--- config.mk ---
export PLATFORM = asap7
export DESIGN_NAME = fsm_branch_jump_param
export DESIGN_NICKNAME = d
export VERILOG_FILES = /design/src/rtl/fsm_branch_jump_param.sv
export SDC_FILE = /design/constraint.sdc
export NUM_CORES = 1
export LEC_CHECK = 0
export BUFFER_PORTS_ARGS = -buffer_cell BUFx3_ASAP7_75t_R
export CAP_MARGIN = 30
export CORE_UTILIZATION = 45
export CORNER = TC
export CTS_BUF_LIST = BUFx16f_ASAP7_75t_R
export DETAILED_ROUTE_END_ITERATION = 16
export PLACE_DENSITY = 0.77
export SYNTH_ARGS = -nofsm -noshare
export SYNTH_HDL_FRONTEND = slang
export SYNTH_SLANG_ARGS = --single-unit
--- constraint.sdc ---
# times in ps, capacitances in fF
create_clock -name clk -period 490 [get_ports clk]
set_input_delay 49 -clock clk [delete_from_list [all_inputs] [get_ports clk]]
set_output_delay 49 -clock clk [all_outputs]
set_load 3 [all_outputs]
--- src/rtl/fsm_branch_jump_param.sv ---
// Purpose: control FSM sequencing conditional branches, JAL and JALR through decode, compare, writeback and misaligned-target trap.
// Latency: start->done is 5 cycles for jumps, 6 for branches (5 with FLAG_STAGE=0), plus 1 when a trap is taken.
// Backpressure: none; start is sampled only in IDLE and ignored everywhere else.
// Ports: clk/rst (async active-high); start, insn, code, rs1_val, rs2_val, target in;
//        datapath load enables, PC source selects, done/busy/trap_misaligned, branch_count/taken_count out.
module fsm_branch_jump_param #(
    parameter int XLEN       = 64,
    parameter int IALIGN     = 32,
    parameter int FLAG_STAGE = 1,
    parameter int CNT_W      = 32
) (
    input  logic             clk,
    input  logic             rst,
    input  logic             start,
    input  logic [31:0]      insn,
    input  logic [31:0]      code,
    input  logic [XLEN-1:0]  rs1_val,
    input  logic [XLEN-1:0]  rs2_val,
    input  logic [XLEN-1:0]  target,
    output logic             load_rs1,
    output logic             load_rs2,
    output logic             load_imm,
    output logic             load_pc_alu,
    output logic             load_flags,
    output logic             load_regfile,
    output logic             load_pc,
    output logic             sel_pc_next,
    output logic             sel_pc_jump,
    output logic             sel_pc_increment,
    output logic             done,
    output logic             busy,
    output logic             trap_misaligned,
    output logic [CNT_W-1:0] branch_count,
    output logic [CNT_W-1:0] taken_count
);

    localparam logic [3:0] S_IDLE   = 4'd0;
    localparam logic [3:0] S_DECODE = 4'd1;
    localparam logic [3:0] S_EXEC_J = 4'd2;
    localparam logic [3:0] S_EXEC_B = 4'd3;
    localparam logic [3:0] S_FLAGS  = 4'd4;
    localparam logic [3:0] S_WB_J   = 4'd5;
    localparam logic [3:0] S_WB_B   = 4'd6;
    localparam logic [3:0] S_TRAP   = 4'd7;
    localparam logic [3:0] S_DONE   = 4'd8;

    localparam logic [CNT_W-1:0] CNT_ONE = {{(CNT_W-1){1'b0}}, 1'b1};

    logic [3:0]       state_q, state_d;
    logic             eq_q, lt_q, ltu_q;
    logic [CNT_W-1:0] branch_cnt_q, taken_cnt_q;

    logic [2:0] funct3;
    logic       is_branch, is_jalr;
    logic       misaligned;
    logic       branch_taken;
    logic       taken;

    // Only funct3, the two class bits of code and the low target bits matter here.
    logic unused_bits;
    assign unused_bits = ^{insn, code, target};

    assign funct3    = insn[14:12];
    assign is_branch = code[24];
    assign is_jalr   = code[25];

    generate
        if (IALIGN == 16) begin : g_align16
            assign misaligned = target[0];
        end else begin : g_align32
            assign misaligned = |target[1:0];
        end
    endgenerate

    // Decided from flags captured in EXEC_B; funct3 010/011 are never taken.
    always_comb begin
        branch_taken = 1'b0;
        case (funct3)
            3'b000:  branch_taken = eq_q;
            3'b001:  branch_taken = ~eq_q;
            3'b100:  branch_taken = lt_q;
            3'b101:  branch_taken = ~lt_q;
            3'b110:  branch_taken = ltu_q;
            3'b111:  branch_taken = ~ltu_q;
            default: branch_taken = 1'b0;
        endcase
    end

    always_comb begin
        taken = 1'b0;
        if (state_q == S_WB_J) taken = 1'b1;
        else if (state_q == S_WB_B) taken = branch_taken;
    end

    // Outputs are decoded from the registered state, so an async reset clears them in the same cycle.
    always_comb begin
        state_d          = S_IDLE;
        load_rs1         = 1'b0;
        load_rs2         = 1'b0;
        load_imm         = 1'b0;
        load_pc_alu      = 1'b0;
        load_flags       = 1'b0;
        load_regfile     = 1'b0;
        load_pc          = 1'b0;
        sel_pc_next      = 1'b0;
        sel_pc_jump      = 1'b0;
        sel_pc_increment = 1'b0;
        done             = 1'b0;
        busy             = 1'b1;
        trap_misaligned  = 1'b0;
        case (state_q)
            S_IDLE: begin
                busy    = 1'b0;
                state_d = start ? S_DECODE : S_IDLE;
            end
            S_DECODE: begin
                load_rs1 = 1'b1;
                load_rs2 = 1'b1;
                load_imm = 1'b1;
                state_d  = is_branch ? S_EXEC_B : S_EXEC_J;
            end
            S_EXEC_J: begin
                load_pc_alu = 1'b1;
                state_d     = S_WB_J;
            end
            S_EXEC_B: begin
                load_flags = 1'b1;
                state_d    = (FLAG_STAGE != 0) ? S_FLAGS : S_WB_B;
            end
            S_FLAGS: begin
                state_d = S_WB_B;
            end
            S_WB_J: begin
                if (misaligned) begin
                    state_d = S_TRAP;
                end else begin
                    load_regfile = 1'b1;
                    sel_pc_next  = 1'b1;
                    load_pc      = 1'b1;
                    sel_pc_jump  = ~is_jalr;
                    state_d      = S_DONE;
                end
            end
            S_WB_B: begin
                if (taken && misaligned) begin
                    state_d = S_TRAP;
                end else begin
                    load_pc          = 1'b1;
                    sel_pc_increment = taken;
                    state_d          = S_DONE;
                end
            end
            S_TRAP: begin
                trap_misaligned = 1'b1;
                state_d         = S_DONE;
            end
            S_DONE: begin
                done    = 1'b1;
                state_d = S_IDLE;
            end
            default: begin
                busy    = 1'b0;
                state_d = S_IDLE;
            end
        endcase
    end

    always_ff @(posedge clk or posedge rst) begin
        if (rst) begin
            state_q      <= S_IDLE;
            eq_q         <= 1'b0;
            lt_q         <= 1'b0;
            ltu_q        <= 1'b0;
            branch_cnt_q <= '0;
            taken_cnt_q  <= '0;
        end else begin
            state_q <= state_d;
            if (state_q == S_EXEC_B) begin
                eq_q  <= (rs1_val == rs2_val);
                lt_q  <= ($signed(rs1_val) < $signed(rs2_val));
                ltu_q <= (rs1_val < rs2_val);
            end
            // Counted on leaving writeback, so trapped instructions are included.
            if (state_q == S_WB_B) branch_cnt_q <= branch_cnt_q + CNT_ONE;
            if (taken) taken_cnt_q <= taken_cnt_q + CNT_ONE;
        end
    end

    assign branch_count = branch_cnt_q;
    assign taken_count  = taken_cnt_q;

endmodule

Yosys cells after proc, flatten, opt, wreduce, memory -nomap -nowiden. Cells that the tools add are included.

Word-level logic and storage cells: 55. Input bits: 259. ROM bits: 0. Memories: 0. Latch bits: 0. Output and inout port bits: 77. Register bits: 71. Bits in writable memories: 0.

Divide/modulo/power cells: 0. Equality and inequality tests: 14. Multipliers: 0. $lt $le $gt $ge: 2. Add/subtract/negate cells: 2. Reductions and logical operators: 5. Multiplexer cells: 22. Bitwise operators: 4. Shifts and indexed selects: 0.

Operators by type and width (number): $lt A64 B64 Y1 (2); $add A32 B1 Y32 const B (2); $eq A64 B64 Y1 (1); $pmux W4 S8 (1); $mux W1 (17); $eq A4 B3 Y1 const B (4); $eq A3 B3 Y1 const B (4); $eq A4 B2 Y1 const B (2); $mux W4 (2); $reduce_or A8 Y1 (1); $pmux W1 S6 (1); $eq A4 B1 Y1 const B (1); $eq A4 B4 Y1 const B (1); $logic_not A4 Y1 (1); $not A1 Y1 (4); $eq A3 B1 Y1 const B (1); $logic_not A3 Y1 (1); $pmux W1 S2 (1); $reduce_or A2 Y1 (1); $logic_and A1 B1 Y1 (1).

Longest topological paths before layout. Gate-level depths: netlist of the first run.

Depth after elaboration: 7. Gate-level depth with buffers: 10. Gate-level depth less buffers: 8.

Worst setup path after synthesis of the first run. Ideal clock, no wire load.

Path kind: register to register. Start point: reg state_q[3]. End point: reg branch_cnt_q[31], in the netlist branch_count[31]. Setup time: 27.8 ps. Stages on the path, launching flop included: 10. Clock period less this slack: 434.6 ps. Buffers on the path: 1. Path slack: 55.4 ps. Arrival time: 406.9 ps. Path through: DFFASRHQNx1 > INVx1 > OR5x1 > OR5x1 > BUFx3 > OR4x1 > OR3x2 > OR3x2 > NOR2x1 > XNOR2x1.

Cells in the longest elaborated chain, start to end: 1.

Ends and longest elaborated chain: start: declaration (line 49) `logic [3:0] state_q, state_d;`; start signal: assignment (line 177) `state_q <= state_d;`; $eq A4 B3 Y1 (line 184) `if (state_q == S_WB_B) branch_cnt_q <= branch_cnt_q + CNT_ONE;`; end signal: assignment (line 184); end: declaration (line 51) `logic [CNT_W-1:0] branch_cnt_q, taken_cnt_q;`.

Every way passes these cells. A chain may end at the register's enable or synchronous reset.

Worst setup path after layout of the first run.
Start point: reg branch_cnt_q[1], in the netlist branch_count[1]. End point: reg branch_cnt_q[31], in the netlist branch_count[31].

Cells in the longest elaborated chain, start to end: 1.

Ends and longest elaborated chain (line): $add A32 B1 Y32 (184).

Every way passes these cells.

==> results.md, run 1 <==
- Post-Syn Instances: 709
- Power Total: 680 µW
- Adder-Cell Fraction of Synth Area: 5.90%
- Class of the tightest hold or removal check: input port to async pin
- # diodes: 0
- RSZ-0062 raised after global routing: no
- First-pass GRT wire length: between 3000 and 4000 µm
- Synth unique cells: 38
- Synthesis warning total: 1
- All-Layer GR Usage: 8.84%
- Post-Route Setup TNS: 0 ps
- Worst path cell trace: OR2x2, OR5x1, OR5x1, OR4x1, OR3x2, OR3x2, NOR2x1, XNOR2x1
- Final Net Count: around 1300
- Gate power share: 43.1%
- Netlist Area Pre-Place: 91.2 µm²
- Clock sinks: 71
- Sw frac: about a third
- Leading area contributor after synthesis: DFFASRHQNx1
- Xor-xnor portion of the synthesized cell area: 19.2%
- # IOs: ~340
- Crit end category: flop
- Part of the power in registers: 25.7%
- Die Span Y: between 15 and 20 µm
- Port-buffer cells: 214
- Resized cells post-CTS: 0
- Final Max Slew Viols: 0
- Pwr/cell area: roughly 5700 nW/µm²
- Final worst slack: ~62 ps
- Max incr delay on CP: 68 ps
- Slew at the pin closest to its max-slew limit: 89.0 ps
- Max VDD drop: ~3600 µV
- Floorplan row count: 52
- Worst path slowest cell: DFFASRHQNx1
- Vias in the first global route: 7064
- Drt pass-1 iters: 4
- Relative slew margins: between 70% and 80%
- Die area: 264 µm²
- CP max FO: 5
- Initial Util: between 40% and 50%
- R2R Setup Slk: 62 ps
- NetSw: 234 µW
- Total congestion overflow: 0
- Synthesis-to-layout area growth: 31.4%
- P_int: 446 µW
- Final WL: 1900 µm
- Final estimated routing congestion in global placement: 0.552
- Status: complete, no violations
- Clock power frac: 31.3%
- Crit Path Category: flop to flop
- Area share of the largest cell type after synthesis: between 20 and 30%
- Delay-heaviest family, CP: simple AND/OR/NAND/NOR gates
- Vias per inst: 6.35
- Simple-Gate Fraction of Synth Area: 20.0%
- Drt wl/cell: between 1.5 and 2 µm
- Avg Cell Area, Syn: 0.129 µm²
- CTS tree: built
- Largest family of logic cells by synthesized area: simple AND/OR/NAND/NOR gates
- Die X: 16.2 µm
- Leakage: 0.104 µW
- Max cap viols: 0
- Core Box Area: around 200 µm²
- Clock-pin slew on the worst setup and hold paths: approximately 11 ps
- Compound-Gate Fraction of Synth Area: 17.4%
- Critical Path RT: 515 ps
- Startpoint Class: flop
- CTS buffer count: 9
- Top post-synthesis cells by area: DFFASRHQNx1, XNOR2x2, INVx1
- Largest net degree at the start of global routing: 45
- Fin. Hold Viols: 0
- Tcrit/Tclk final: 87.4%
- Starting DRT DRC Count: 145
- Hold buffers post-CTS: 0
- DR vias: just over 7000
- Buf/Inv on CP: 0
- Pre-CTS WS: 55.9 ps
- Clock tree buffer depth: 2
- DRT antenna net count: 0
- Highest clock rate: ~2300 MHz
- Clk_skew: 3.60 ps
- Synth Register Bits: a little over 70
- Worst-Skew Late Latency: around 48 ps
- H-Tree Depth: 3
- Share of cells above drive strength 1: 50.8%
- DP HPWL: 1660 µm
- WP data arrival: 454 ps
- Register area share after synthesis: 29.5%
- Final setup fails: 0
- Tmin final: 428 ps
- Setup Buffers After CTS: 0
- # DRC: 0
- CTS root buf: BUFx16f
worst reg2reg max path, stage delays in order (launching register included):
cell and delay [ps]:
DFFASRHQNx1 68, OR2x2 31, OR5x1 62, OR5x1 62, OR4x1 52, OR3x2 47, OR3x2 45, NOR2x1 17
XNOR2x1 23
power groups by stage:
stage / combinational, µW / sequential, µW / clock (µW)
after global placement: 291 / 177 / 0
final: 293 / 175 / 213
after floorplan: 206 / 176 / 0
after detailed placement: 295 / 177 / 0
after CTS: 295 / 175 / 215
after global routing: 308 / 177 / 221
area by class of cell:
cell class,instances,area (µm²)
Clock buffer,9,2.89
Tap cell,104,3.03
Sequential cell,71,26.9
Inverter,146,6.42
Timing Repair Buffer,221,19.7
Tie cell,71,3.11
Multi-Input combinational cell,480,56.9
Clock inverter,7,0.787
Fill cell,1104,79.6
cell families after synthesis:
| family | Yosys count |
|---|---|
| xor gates and xnor gates | 109 |
| other | 1 |
| adders and majority gates | 41 |
| AOI/OAI and AO/OA | 132 |
| DFF | 71 |
| buffers and inverters | 157 |
| and+or+nand+nor | 198 |
cells in the mapped netlist:
cell type,count
AND2x2,49
AND3x1,27
AND4x1,15
AND5x1,3
AO211x2,1
AO21x1,33
AO221x1,4
AO22x1,12
AO31x2,6
AO32x1,8
AOI211x1,2
AOI21x1,2
AOI221x1,1
AOI22x1,2
BUFx2,8
BUFx3,2
BUFx4f,1
DFFASRHQNx1,71
INVx1,145
INVx2,1
MAJx2,41
NAND2x1,13
NOR2x1,16
OA211x2,13
OA21x2,26
OA22x2,3
OA31x2,3
OAI21x1,15
OAI22x1,1
OR2x2,21
OR3x1,25
OR3x2,2
OR4x1,17
OR5x1,10
TIEHIx1,1
XNOR2x1,2
XNOR2x2,105
XOR2x2,2
cell usage in the layout, fill, tap and decap left out, types with 3 or more instances in the layout:
master / count
BUFx3: 220
INVx1: 144
XNOR2x2: 105
DFFASRHQNx1: 71
TIEHIx1: 71
AND2x2: 49
MAJx2: 41
AO21x1: 33
AND3x1: 27
OA21x2: 26
OR3x1: 25
OR2x2: 21
OR4x1: 17
NOR2x1: 16
OAI21x1: 15
AND4x1: 15
NAND2x1: 13
OA211x2: 13
AO22x1: 12
OR5x1: 10
BUFx16f: 9
AO32x1: 8
AO31x2: 6
INVx2: 4
AO221x1: 4
AND5x1: 3
OA22x2: 3
OA31x2: 3
final timing paths:
check,from,to,cells past startpoint
max,branch_count[1],branch_count[31],8
min,rst,taken_count[22],3
max reg2reg,branch_count[1],branch_count[31],8
min reg2reg,branch_count[31],branch_count[31],1
max in group asynchronous,rst,branch_count[8],4
min in group clk,rs2_val[63],lt_q,4
flip-flops by register name, summed over array words and instances (netlist names):
signal        cells
branch_count     32
state_q           4
lt_q              1
ltu_q             1
taken_count      32
eq_q              1
per-layer routing:
layer | track usage, % | share of wire [%] | wire, µm
M2 | 17.8 | 34 | 654
M6 | 0 | 0 | 0
M4 | 5.68 | 15 | 281
M5 | 3.26 | 5.4 | 103
M7 | 0 | 0 | 0
M3 | 16.8 | 45 | 859
through the flow:
step	hold WS (ps)	util [%]	std cells	cell area [µm²]
after CTS	33.8	60.1	1109	120
after global routing	33.5	60.1	1109	120
after detailed placement	60.9	58.2	1093	116
final	32.5	60.1	1109	120
after global placement	58.8	58.0	1092	116
after floorplan	57.1	-	779	94.2
(Power assumes the default switching activity.)
==> run 2, diff against run 1 <==
- CORE_ASPECT_RATIO: unset -> 0.75
==> run 2 against run 1 <==
Clock-buffer cell count is the same. First-iteration DRC count decreased by 23%. Via count rose by 1.6%. Combinational power about the same. Register-to-register slack about the same. Worst hold slack better by 14 ps. Total power hardly changed. Design area down 0.88%. Die area up 0.22%. Routed wire length is 2.5% higher. Core utilization down 0.35 points. Largest power group unchanged.
==> results.md, run 2 (synthesis gave the netlist of run 1 again) <==
- Status: complete, no violations
- Share of cells above drive strength 1: roughly half
- Area of the multi-input gates: 56.9 µm²
- CTS root buf: BUFx16f
- Final WL: 1950 µm
- Slew at the pin closest to its max-slew limit: 231 ps
- Max cap viols: 0
- Leakage: 0.104 µW
- Synthesis-to-layout area growth: 30.2%
- Crit Path Category: flop to flop
- Tmin final: approximately 430 ps
- CTS tree: built
- Floorplan row count: 45
- H-Tree Depth: 3
- Worst path cell trace: OR2x2, OR5x1, OR5x1, OR4x1, OR3x2, OR3x2, NOR2x1, XNOR2x1
- DRT antenna net count: 0
- Final Net Count: 1258
- R2R cell count: 8
- Fill count: between 1000 and 1500
- Startpoint Class: flop
- Die X: 18.4 µm
- Worst-Skew Late Latency: 47 ps
- Pwr/cell area: 5740 nW/µm²
- Worst path slowest cell: DFFASRHQNx1
- Fin. Hold Viols: 0
- Post-place instance area: 115 µm²
- Largest net degree at the start of global routing: 54
- FF+latch area: 26.9 µm²
- WP data arrival: 454 ps
- Die Span Y: roughly 14 µm
- Final setup fails: 0
- Worst Hold End: lt_q
- Power Total: a little under 700 µW
- Total congestion overflow: 0
- Core Box Area: 199 µm²
- Max incr delay on CP: 68 ps
- # DRC: 0
- # diodes: 0
- Vias in the first global route: between 6000 and 7000
- Class of the tightest hold or removal check: input port to flop
- All-Layer GR Usage: 8.83%
- CTS buffer count: 9
- Initial Util: between 40% and 50%
- Highest clock rate: 2330 MHz
- Clock tree buffer depth: 2
- Tcrit/Tclk final: 87.4%
- Drt pass-1 iters: 4
- Max VDD drop: 3290 µV
- Setup Buffers After CTS: 0
- Post-Route Setup TNS: 0 ps
- Relative slew margins: around 28%
- Hold Crit Start: rs2_val[63]
- Final estimated routing congestion in global placement: 0.555
- FF-to-FF Start: branch_count[1]
- Port-buffer cells: 214
- Most frequent cells in the layout: BUFx3, INVx1, XNOR2x2
- R2R Setup Slk: just over 60 ps
- Commonest non-fill, non-tap cell in the layout: BUFx3
- Crit end category: flop
- Final Max Slew Viols: 0
- Worst R2R End: branch_count[31]
- CP max FO: 5
- RSZ-0062 raised after global routing: no
- Clk_skew: around 3.3 ps
- Worst Hold Depth: 4
- Vias per inst: 6.54
- First-pass GRT wire length: between 3000 and 4000 µm
- Critical Path RT: 516 ps
- Clock-pin slew on the worst setup and hold paths: 11 ps
- Hold buffers post-CTS: 0
- DP HPWL: 1700 µm
- DR vias: 7154
- # IOs: between 300 and 400
- Starting DRT DRC Count: 112
- Resized cells post-CTS: 0
- Die area: 264 µm²
- Drt wl/cell: 1.78 µm
- Clock sinks: 71
- Post-route cell area: roughly 120 µm²
[run 2: metal layers]
layer  global-route usage, %  routed length, µm  vias to the layer above
M7                         0                  0                        -
M2                      19.5                732                     3723
M3                      15.5                818                      440
M4                      6.01                307                      115
M5                      2.75                 87                        0
M6                         0                  0                        0
M1                         -                  -                     2876
[run 2: final cells by class]
type	count	share of cell area [%]
Clock buffer	9	2.43
Clock inverter	7	0.491
Inverter	146	5.40
Multi-Input combinational cell	480	48.0
Sequential cell	71	22.7
Tap cell	90	2.21
Tie cell	71	2.62
Timing Repair Buffer	220	16.2
[run 2: how the worst max path moves through the flow]
| stage | endpoint | depth (start not counted) | startpoint | slack [ps] |
|---|---|---|---|---|
| floorplan | branch_count[31] | 9 | state_q[3] | 55 |
| detailed placement | branch_count[31] | 8 | branch_count[1] | 54 |
| CTS | branch_count[31] | 8 | branch_count[1] | 58 |
| finish | branch_count[31] | 8 | branch_count[1] | 62 |
| global placement | branch_count[31] | 8 | branch_count[1] | 55 |
| global route | branch_count[31] | 8 | branch_count[1] | 47 |
[run 2: power breakdown]
part | switching [µW] | internal, µW | total [µW]
registers | 19.1 | 156 | 175
clock network | 81.5 | 132 | 214
logic | 135 | 157 | 292
total | 235 | 446 | 681
[run 2: critical path, delay by kind of cell, from the launching register on]
| family | cells | cell delay, ps |
|---|---|---|
| xor+xnor | 1 | 23 |
| flops | 1 | 68 |
| simple gates | 7 | 314 |
[run 2: metrics by stage]
step	instances	setup WS [ps]	hold WS (ps)	utilization, %
after floorplan	779	55.4	57.1	-
after global placement	1078	55.3	59.1	58.0
after detailed placement	1078	53.7	60.2	58.0
after CTS	1094	57.5	45.2	59.7
after global routing	1094	47.3	46.9	59.7
final	1094	61.6	46.1	59.7
==> run 3, diff against run 2 <==
- CORE_UTILIZATION: 45 -> 49
- HOLD_SLACK_MARGIN: unset -> 10.0
- PLACE_DENSITY: 0.77 -> 0.83
==> run 3 against run 2 <==
Critical path depth did not move. Non-clock buffer count did not move. Cell count fell by 0.37%. Worst hold slack gained 1.4 ps. Critical endpoint unchanged.
==> results.md, run 3 (synthesis gave the netlist of run 1 again) <==
- Status: complete, no violations
- Total congestion overflow: 0
- Crit Path Category: flop to flop
- Die area: about 250 µm²
- Port-buffer cells: 214
- M2 wire length: 724 µm
- Fin. Hold Viols: 0
- Slew at the pin closest to its max-slew limit: 232 ps
- Worst path slowest cell: DFFASRHQNx1
- Drt pass-1 iters: 3
- RSZ-0062 raised after global routing: no
- Clock-pin slew on the worst setup and hold paths: 11 ps
- Worst path cell trace: OR2x2, OR5x1, OR5x1, OR4x1, OR3x2, OR3x2, NOR2x1, XNOR2x1
- Relative slew margins: around 28%
- Worst Hold Depth: 4
- Leakage: around 0.10 µW
- Synthesis-to-layout area growth: 30.4%
- Share of cells above drive strength 1: 50.8%
- DP HPWL: 1680 µm
- Critical Path RT: 516 ps
- Hold buffers post-CTS: 0
- Tmin final: around 430 ps
- Class of the tightest hold or removal check: input port to flop
- Pwr/cell area: 5780 nW/µm²
- M3 wire length: 865 µm
- Critical Path Stages: 8
- Crit end category: flop
- CTS root buf: BUFx16f
- Die X: 17.8 µm
- Max incr delay on CP: between 60 and 70 ps
- Vias in the first global route: 7004
- Worst-Skew Late Latency: 49 ps
- H-Tree Depth: 3
- DR vias: around 7200
- Top routing layer used: M5
- Most frequent cells in the layout: BUFx3, INVx1, XNOR2x2
- Final estimated routing congestion in global placement: 0.538
- Largest net degree at the start of global routing: 53
- Floorplan row count: 43
- # IOs: 336
- Placed insts: 1074
- All-Layer GR Usage: roughly 9.7%
- Drt wl/cell: ~1.8 µm
- Max VDD drop: roughly 4500 µV
- CTS tree: built
- WP data arrival: 456 ps
- Delay-heaviest family, CP: simple AND/OR/NAND/NOR gates
- Final setup fails: 0
- DRT antenna net count: 0
- Die Span Y: 13.8 µm
- CTS buffer count: 9
- Highest clock rate: 2320 MHz
- Clk_skew: 5.93 ps
- Initial Util: 50.0%
- Final Net Count: about 1300
- Layout Cells excl Fill: 1090
- Final Max Slew Viols: 0
- Vias per inst: about 6.6
- M4 routed WL: 281 µm
- CP max FO: 5
- Resized cells post-CTS: 0
- Tcrit/Tclk final: 87.9%
- # diodes: 0
- First-pass GRT wire length: 3180 µm
- Setup Buffers After CTS: 0
- Startpoint Class: flop
- Core Box Area: 182 µm²
- Buf/Inv on CP: 0
- R2R cell count: 8
- Clock tree buffer depth: 2
- Power Total: 687 µW
- # DRC: 0
- Commonest non-fill, non-tap cell in the layout: BUFx3
- Post-Route Setup TNS: 0 ps
- Clock sinks: 71
- Starting DRT DRC Count: around 190
- Final WL: roughly 2000 µm
- Max cap viols: 0
==> run 3: cell count changes in the layout (fill, tap and decap cells not counted), sizes merged <==
cell | previous run | this run
CKINVDC | 0 | 1
INV | 153 | 152
==> run 3: area by class of cell <==
cell class	count	area, µm²
clock buffers	9	2.89
clock inverters	7	0.904
tie cells	71	3.11
multi-input cells	480	56.9
flip-flops and latches	71	26.9
inverters	146	6.42
well taps	86	2.51
repair buffers	220	19.2
fillers	987	63.5
==> run 3: worst register-to-register path, stage delays in order (launching register included) <==
cell and delay, ps:
DFFASRHQNx1 68, OR2x2 31, OR5x1 63, OR5x1 60, OR4x1 52, OR3x2 47, OR3x2 45, NOR2x1 18
XNOR2x1 23
==> run 3: layer usage <==
layer	track usage, %	vias up
M1	-	2877
M3	18.1	444
M6	0	0
M5	2.66	0
M4	6.15	104
M2	20.9	3783
M7	0	-
==> run 3: path summary, 6_finish.rpt <==
check / from / end / slack (ps)
worst min register to register: branch_count[31] / branch_count[31] / 59
worst max register to register: branch_count[1] / branch_count[31] / 59
worst max-delay path: branch_count[1] / branch_count[31] / 59
max in group asynchronous: rst / taken_count[27] / 324
worst min-delay path: rs2_val[63] / lt_q / 48
min in group asynchronous: rst / taken_count[20] / 54
==> run 3: through the flow <==
stage	hold slack, ps	worst slack, ps	area [µm²]	util [%]
finish	47.6	59.5	119	65.2
CTS	45.9	58.9	119	65.2
detailed placement	59.9	57.7	115	63.1
global placement	58.7	58.6	115	63.1
floorplan	57.1	55.4	94.2	-
global route	45.8	47.2	119	65.2
==> run 3: power breakdown <==
group          internal [µW]  switching (µW)
combinational            157             135
sequential               156            19.5
clock                    134            84.9
